### config.mk
export PLATFORM = ihp-sg13g2
export DESIGN_NAME = branch_predictor
export DESIGN_NICKNAME = d
export VERILOG_FILES = /design/src/rtl/branch_predictor.sv
export SDC_FILE = /design/constraint.sdc
export NUM_CORES = 2
export LEC_CHECK = 0
export ABC_CLOCK_PERIOD_IN_PS = 2300
export BUFFER_PORTS_ARGS = -buffer_cell sg13g2_buf_4
export CORE_MARGIN = 18
export CORE_UTILIZATION = 50
export CTS_BUF_LIST = sg13g2_buf_16
export DETAILED_ROUTE_END_ITERATION = 10
export PLACE_DENSITY = 0.66
export RECOVER_POWER = 100
export SLEW_MARGIN = 20
export SYNTH_ARGS = -nofsm -noshare
export SYNTH_HDL_FRONTEND = slang
export SYNTH_SLANG_ARGS = --single-unit
### constraint.sdc
create_clock -name clock -period 2.3 [get_ports clock]
set_clock_uncertainty 0.05 [all_clocks]
set_input_delay 0.23 -clock clock [delete_from_list [all_inputs] [get_ports clock]]
set_output_delay 0.23 -clock clock [all_outputs]
set_load 0.05 [all_outputs]
### src/rtl/branch_predictor.sv
// branch_predictor: fetch-side direction and target predictor.
//
// A direct-mapped table of 2-bit saturating counters (BHT) and a tagged,
// direct-mapped branch target buffer (BTB) are looked up combinationally for
// each of the two fetch slots. The two-wide retire stream trains both tables
// and drives the branch and mispredict performance counters.
//
// Ports:
//   clock                    single clock, all state changes on rising edge
//   reset                    synchronous, active-low clear
//   if_valid[1:0]            fetch slot valid
//   if_pc[2*XLEN-1:0]        fetch slot PCs, slot s at [s*XLEN +: XLEN]
//   predict_take_branch[1:0] predicted taken per fetch slot
//   predict_target_pc        predicted next PC per fetch slot
//   ret_valid[1:0]           retire slot holds a retiring branch (slot 0 older)
//   ret_pc                   PC of each retiring branch
//   ret_ex_take_branch       resolved direction
//   ret_ex_target_pc         resolved taken target
//   ret_predict_take_branch  direction predicted at fetch
//   branch_count             branches used for training (wraps)
//   mispredict_count         cycles with a counted direction mispredict (wraps)
module branch_predictor #(
    parameter int XLEN        = 32,
    parameter int BHT_ENTRIES = 32,
    parameter int BTB_ENTRIES = 16
) (
    input  logic              clock,
    input  logic              reset,
    input  logic [1:0]        if_valid,
    input  logic [2*XLEN-1:0] if_pc,
    output logic [1:0]        predict_take_branch,
    output logic [2*XLEN-1:0] predict_target_pc,
    input  logic [1:0]        ret_valid,
    input  logic [2*XLEN-1:0] ret_pc,
    input  logic [1:0]        ret_ex_take_branch,
    input  logic [2*XLEN-1:0] ret_ex_target_pc,
    input  logic [1:0]        ret_predict_take_branch,
    output logic [31:0]       branch_count,
    output logic [31:0]       mispredict_count
);

    localparam int BHT_IW = $clog2(BHT_ENTRIES);
    localparam int BTB_IW = $clog2(BTB_ENTRIES);
    localparam int TAG_W  = XLEN - BTB_IW - 2;

    logic [1:0]             bht        [BHT_ENTRIES];
    logic [BTB_ENTRIES-1:0] btb_valid;
    logic [TAG_W-1:0]       btb_tag    [BTB_ENTRIES];
    logic [XLEN-1:0]        btb_target [BTB_ENTRIES];

    function automatic logic [1:0] ctr_step(input logic [1:0] c, input logic taken);
        if (taken)
            return (c == 2'b11) ? c : c + 2'b01;
        else
            return (c == 2'b00) ? c : c - 2'b01;
    endfunction

    // Lookup: a hit needs a valid, tag-matching BTB entry and a taken-leaning
    // counter (upper bit set means counter >= 2).
    for (genvar s = 0; s < 2; s++) begin : g_lookup
        logic [XLEN-1:0]   pc;
        logic [BHT_IW-1:0] bi;
        logic [BTB_IW-1:0] ti;
        logic              hit;
        assign pc  = if_pc[s*XLEN +: XLEN];
        assign bi  = pc[BHT_IW+1:2];
        assign ti  = pc[BTB_IW+1:2];
        assign hit = if_valid[s] & btb_valid[ti] &
                     (btb_tag[ti] == pc[XLEN-1:BTB_IW+2]) & bht[bi][1];
        assign predict_take_branch[s]             = hit;
        assign predict_target_pc[s*XLEN +: XLEN] = hit ? btb_target[ti] : pc + XLEN'(4);
    end

    // Retire decode
    logic [XLEN-1:0]   rpc0, rpc1;
    logic [BHT_IW-1:0] rbi0, rbi1;
    logic [BTB_IW-1:0] rti0, rti1;
    logic              mis0, mis1, q0, q1;
    logic              wr_btb0, wr_btb1;
    logic [1:0]        ctr0_next, ctr1_base, ctr1_next;
    logic [1:0]        unused_ret_pc_lsbs0, unused_ret_pc_lsbs1;

    assign rpc0 = ret_pc[0 +: XLEN];
    assign rpc1 = ret_pc[XLEN +: XLEN];
    assign rbi0 = rpc0[BHT_IW+1:2];
    assign rbi1 = rpc1[BHT_IW+1:2];
    assign rti0 = rpc0[BTB_IW+1:2];
    assign rti1 = rpc1[BTB_IW+1:2];
    assign unused_ret_pc_lsbs0 = rpc0[1:0];
    assign unused_ret_pc_lsbs1 = rpc1[1:0];

    assign mis0 = ret_ex_take_branch[0] != ret_predict_take_branch[0];
    assign mis1 = ret_ex_take_branch[1] != ret_predict_take_branch[1];
    // A slot-0 mispredict means slot 1 was fetched down the wrong path.
    assign q0   = ret_valid[0];
    assign q1   = ret_valid[1] & ~(ret_valid[0] & mis0);

    assign wr_btb0 = q0 & ret_ex_take_branch[0];
    assign wr_btb1 = q1 & ret_ex_take_branch[1];

    // When both slots hit the same counter, slot 1 steps from slot 0's result.
    assign ctr0_next = ctr_step(bht[rbi0], ret_ex_take_branch[0]);
    assign ctr1_base = (q0 && (rbi0 == rbi1)) ? ctr0_next : bht[rbi1];
    assign ctr1_next = ctr_step(ctr1_base, ret_ex_take_branch[1]);

    // Control state: counters, BTB valid bits, performance counters.
    // Slot 1 writes are issued last so they win on an index collision.
    always_ff @(posedge clock) begin
        if (!reset) begin
            for (int i = 0; i < BHT_ENTRIES; i++)
                bht[i] <= 2'b01;
            btb_valid        <= '0;
            branch_count     <= '0;
            mispredict_count <= '0;
        end else begin
            if (q0)      bht[rbi0] <= ctr0_next;
            if (q1)      bht[rbi1] <= ctr1_next;
            if (wr_btb0) btb_valid[rti0] <= 1'b1;
            if (wr_btb1) btb_valid[rti1] <= 1'b1;
            branch_count     <= branch_count + {31'd0, q0} + {31'd0, q1};
            mispredict_count <= mispredict_count + {31'd0, (q0 & mis0) | (q1 & mis1)};
        end
    end

    // BTB payload needs no clear: it is qualified by btb_valid.
    always_ff @(posedge clock) begin
        if (reset) begin
            if (wr_btb0) begin
                btb_tag[rti0]    <= rpc0[XLEN-1:BTB_IW+2];
                btb_target[rti0] <= ret_ex_target_pc[0 +: XLEN];
            end
            if (wr_btb1) begin
                btb_tag[rti1]    <= rpc1[XLEN-1:BTB_IW+2];
                btb_target[rti1] <= ret_ex_target_pc[XLEN +: XLEN];
            end
        end
    end

endmodule

# == Word-level counts from Yosys, hierarchy flattened ==
# Memories as Yosys holds them, arrays and structs flattened.
# Index checks and enable logic that the tools add are counted.
# op_classes
n_lt_le_gt_ge,6
n_shift,0
n_reduce_logical,7
mul,0
bitwise,15
div,0
addsub,9
n_mux,39
eq_ne,7
# ops
cell,count
$add 32x1->32,3
$add 32x3->32 const B,2
$mux 32,2
$eq 26x26->1,2
$mux 16,3
$or 16x16->16,2
$lt 4x5->1 const B,4
$mux 1,19
$mux 2,9
$and 1x1->1,11
$mux 5,2
$bmux 1 s4,2
$demux 1 s4,2
$ge 4x1->1 const B,2
$eq 5x5->1,1
$add 2x1->2 const B,2
$eq 2x2->1 const B,2
$logic_not 2->1,2
$reduce_or 2->1,2
$sub 2x1->2 const B,2
$logic_and 1x1->1,3
$ne 1x1->1,2
$not 1->1,1
$or 1x1->1,1
# word_totals
n_memories,3
input_bits,202
latchBits,0
mem_bits_rw,992
word_cells,89
out_inout_bits,130
romBits,0
regBits,80
# memory_table
name,words,word_bits,read_ports,rd_clocked_by_memory_dff,wr,line_no,text
btb_target,16,32,2,0,2,49,logic [XLEN-1:0] btb_target [BTB_ENTRIES];
btb_tag,16,26,2,0,2,48,logic [TAG_W-1:0] btb_tag [BTB_ENTRIES];
bht,32,2,4,0,32,46,logic [1:0] bht [BHT_ENTRIES];

# == Longest topological paths before layout ==
# logic_depth
ltp_word,9
ltp_mapped,14

# == Worst setup path after synthesis ==
# OpenSTA, ideal clock, no wires.
# synth_path
path_kind,input port to output port
from,input port if_pc[2]
to,output port predict_target_pc[10]
setup_slack_ps,9
arrival_time_ps,2011
cell_stages,12
path_buffers,5
path_cell_list,buf_16 > buf_8 > buf_4 > mux4_1 > mux4_1 > xor2_1 > nor4_1 > nand4_1 > nor4_1 > buf_2 > buf_8 > mux2_1
# synth_via
elab_chain_cells,6
# synth_rtl
item,line_no,text
start: declaration,30,"input logic [2*XLEN-1:0] if_pc,"
"parallel branches: the longest is 5 deep, another holds $mem_v2 16x26",-,
$mux 32 *,71,assign predict_target_pc[s*XLEN +: XLEN] = hit ? btb_target[ti] : pc + XLEN'(4);
end: declaration,32,"output logic [2*XLEN-1:0] predict_target_pc,"
# Mark *: on every way between the ends. The select of a mux whose other input is x is not followed.

# == Worst setup path after layout ==
# layout_path
from,input port if_pc[2]
to,output port predict_target_pc[16]
# The elaborated chain is that of the path after synthesis.

==> metrics <==
HP Class=in -> reg; top post-synthesis cells by area=dfrbpq_1 40%, mux4_1 18%, a21oi_1 13%, nor2b_1 6.3%, nor2_1 5.6%; Multi-input gate area=68200 um2; # setup viols final=116; Die Span Y=547 um; final hold vios=0; slowest stage delay, CP=0.20 ns; TritonCTS clock tree=built; Final min period=2.89 ns; Taps Inserted=0; RSZ-0062 raised after global routing=true; Post-Syn Area=130000 um2; Max transition margin=76.7%; PortBufs=327; Worst Hold Slack=0.139 ns; clock buffer count from CTS=183; Final period util=125%; Layout area overhead=22.7%; Register Area=52500 um2; CP cell instances=buf_4 > buf_16 > buf_16 > buf_8 > buf_16 > and4_2 > buf_8 > nand4_1 > buf_1 > buf_1 > nor4_2 > buf_1 > buf_1 > buf_1 > buf_1 > buf_1 > buf_1 > buf_1 > buf_1 > and2_1 > xor2_1 > mux2_1 > buf_4; PD cells=393 nW/um2; max-slew violation count=0; critical path's most frequent cell=buf_1; Via-to-Cell Ratio=6.54; post-synthesis cell count=7606; fin nets=10200; first-pass detailed-route iteration total=5; Req. time, crit path=2.02 ns; CP endpoint kind=output pin; sw power=0.0135 W; starting DRC count in detailed routing=4715; Clk pwr share=29.0%; Antenna Violating Nets Remaining=0; Clock Pin Slew Worst Setup and Hold Paths=0.03 ns; status=complete, but fails checks; largest net degree at the start of global routing=17; cell-internal power=0.0494 W; Core ar.=258000 um2; CP max-delay cell=and4_2; pins over their fanout limit=1; gpl congestion=0.537; cell area after layout=160000 um2; max frequency=347 MHz; sequential share of the synthesized area=40.3%; total power draw=0.0629 W; per-cell routed wire length=37.3 um; Clock Path Buffers=4; number of max-cap violations=0; number of global-route vias before repair=62800; grt ovf=0; Mean Syn Cell Area=17.1 um2; layout cell share with drive strength beyond 1=8.05%; cell total after placement=9618; cell family with most CP delay=buffers and inverters; I/O pin count=332; via count=65200; Rows=134; fillers=13000; setup slack after layout=-0.586 ns; placed inst area=150000 um2; detailed placer's ending HPWL=298000 um; flops & latches, synth=1072; Setup Crit Path Kind=in -> out; leak pwr=7250 nW; combinational power share=18.9%; Worst EP arrival=2.61 ns; first-pass GRT wire length=528000 um; Sink Count=1072; ANT cells=0; die area=299000 um2; Worst Path Max Fanout=8; worst skew pair latency=0.44 ns; sequential share of power=52.1%; failing checks=fanout limit, setup timing; VDD IR-drop max=0.0148 V; Tot GR Track Use=15.6%; H-tree levels=5; area leader, netlist=dfrbpq_1; final cell count without fillers=9972; die width=547 um; WP buf/inv=17; WL final=372000 um; Main synth FF type=dfrbpq_1; Unique masters post-synth=37; root buffer cell=buf_16; worst slew pin tran=0.583 ns; switching share of power=21.5%; post-synth top area share=40.3%; Initial Util=50.4%; synth warn=1; Worst setup SP type=input pin; DR DRC count=0; pre-CTS WS=-1.04 ns; initial antenna violation count=8
[layer usage]
metal	up-vias	routed length [um]	track usage (%)	share of wire (%)
Metal1	31800	-	-	-
Metal2	30600	179000	36.8	48
Metal3	2745	165000	25.2	44
Metal4	66	27900	1.67	7.5
Metal5	-	429	0	0.12
[final timing paths]
path | from | endpoint | slack (ns) | depth (start not counted)
setup reg to reg | bht[6][1] | bht[27][0] | 0.16 | 11
hold / removal | ret_pc[26] | btb_tag[11][20] | 0.14 | 4
hold reg to reg | btb_target[0][7] | btb_target[0][7] | 0.27 | 2
setup / recovery | if_pc[2] | predict_target_pc[16] | -0.59 | 23
[layout make-up]
cell class              count  area share (%)
clock buffers             189            5.36
inverters                  36           0.133
multi-input cells        5430            42.6
flip-flops and latches   1072            32.8
tie cells                1072            4.86
repair buffers           2173            14.2
[registers in the layout, summed over array words and instances, names as in the netlist]
register,count
btb_target,512
btb_tag,416
bht,64
branch_count,32
mispredict_count,32
btb_valid,16
[kinds of logic (layout without fill, tap and decap cells)]
logic type      count (synthesis)  after routing  share of synthesized area (%)
xor+xnor                      187            187                           2.08
compound gates               1950           1950                           13.6
buf+inv                      1103           2398                           7.43
mux                           804            804                           20.7
simple gates                 2489           2489                           15.9
other cells                     1           1072                        0.00557
flops                        1072           1072                           40.3
[cell usage in the layout (no fill, tap or decap), types with 31 or more instances in the layout]
cell              n
a21oi_1        1814
and2_1           31
buf_1          1453
buf_16          222
buf_2           147
buf_4           266
buf_8           133
dfrbpq_1       1066
dlygate4sd3_1   141
inv_1            33
mux2_1          176
mux4_1          620
nand2_1         236
nand3_1         149
nand4_1          47
nor2_1         1012
nor2b_1         911
o21ai_1         115
tiehi          1072
xnor2_1         114
xor2_1           73
[stage by stage]
step / util [%] / setup TNS [ns]
6_report: 61.9 / -37.72
5_1_grt: 61.9 / -50.75
4_1_cts: 62.4 / -36.42
3_5_place_dp: 57.9 / -61.59
3_3_place_gp: 57.9 / -49.09
2_1_floorplan: - / 0
[synth_stat cells, types with 47 or more instances]
cell,n
mux2_1,184
nand4_1,47
mux4_1,620
o21ai_1,115
xor2_1,73
nand2_1,237
xnor2_1,114
dfrbpq_1,1072
a21oi_1,1814
nand3_1,149
buf_4,98
nor2_1,1011
buf_2,331
buf_1,614
nor2b_1,912
[power groups by stage]
| stage | registers, W | logic, W | clock network (W) |
|---|---|---|---|
| 6_report | 0.0328 | 0.0119 | 0.0183 |
| 5_1_grt | 0.0330 | 0.0128 | 0.0189 |
| 4_1_cts | 0.0327 | 0.0117 | 0.0182 |
| 3_5_place_dp | 0.0329 | 0.0113 | 0 |
| 3_3_place_gp | 0.0327 | 0.0110 | 0 |
| 2_1_floorplan | 0.0319 | 0.00842 | 0 |
[timing repair]
action / 4_1_cts / 5_1_grt
pin swaps: 17 / 19
setup buffers: 125 / 21
hold buffers: 141 / 0
resized for setup: 82 / 30
endpoints found under the setup margin: 66 / 66
hold endpoints to repair: 446 / 0
[worst register-to-register path, delay by kind of cell (launching register included)]
family,cells,stage delay (ns)
simple gates,2,0.16
buf+inv,3,0.43
compound gates,3,0.47
mux,3,0.72
flops,1,0.18
Power figures use the tool's default switching activity.
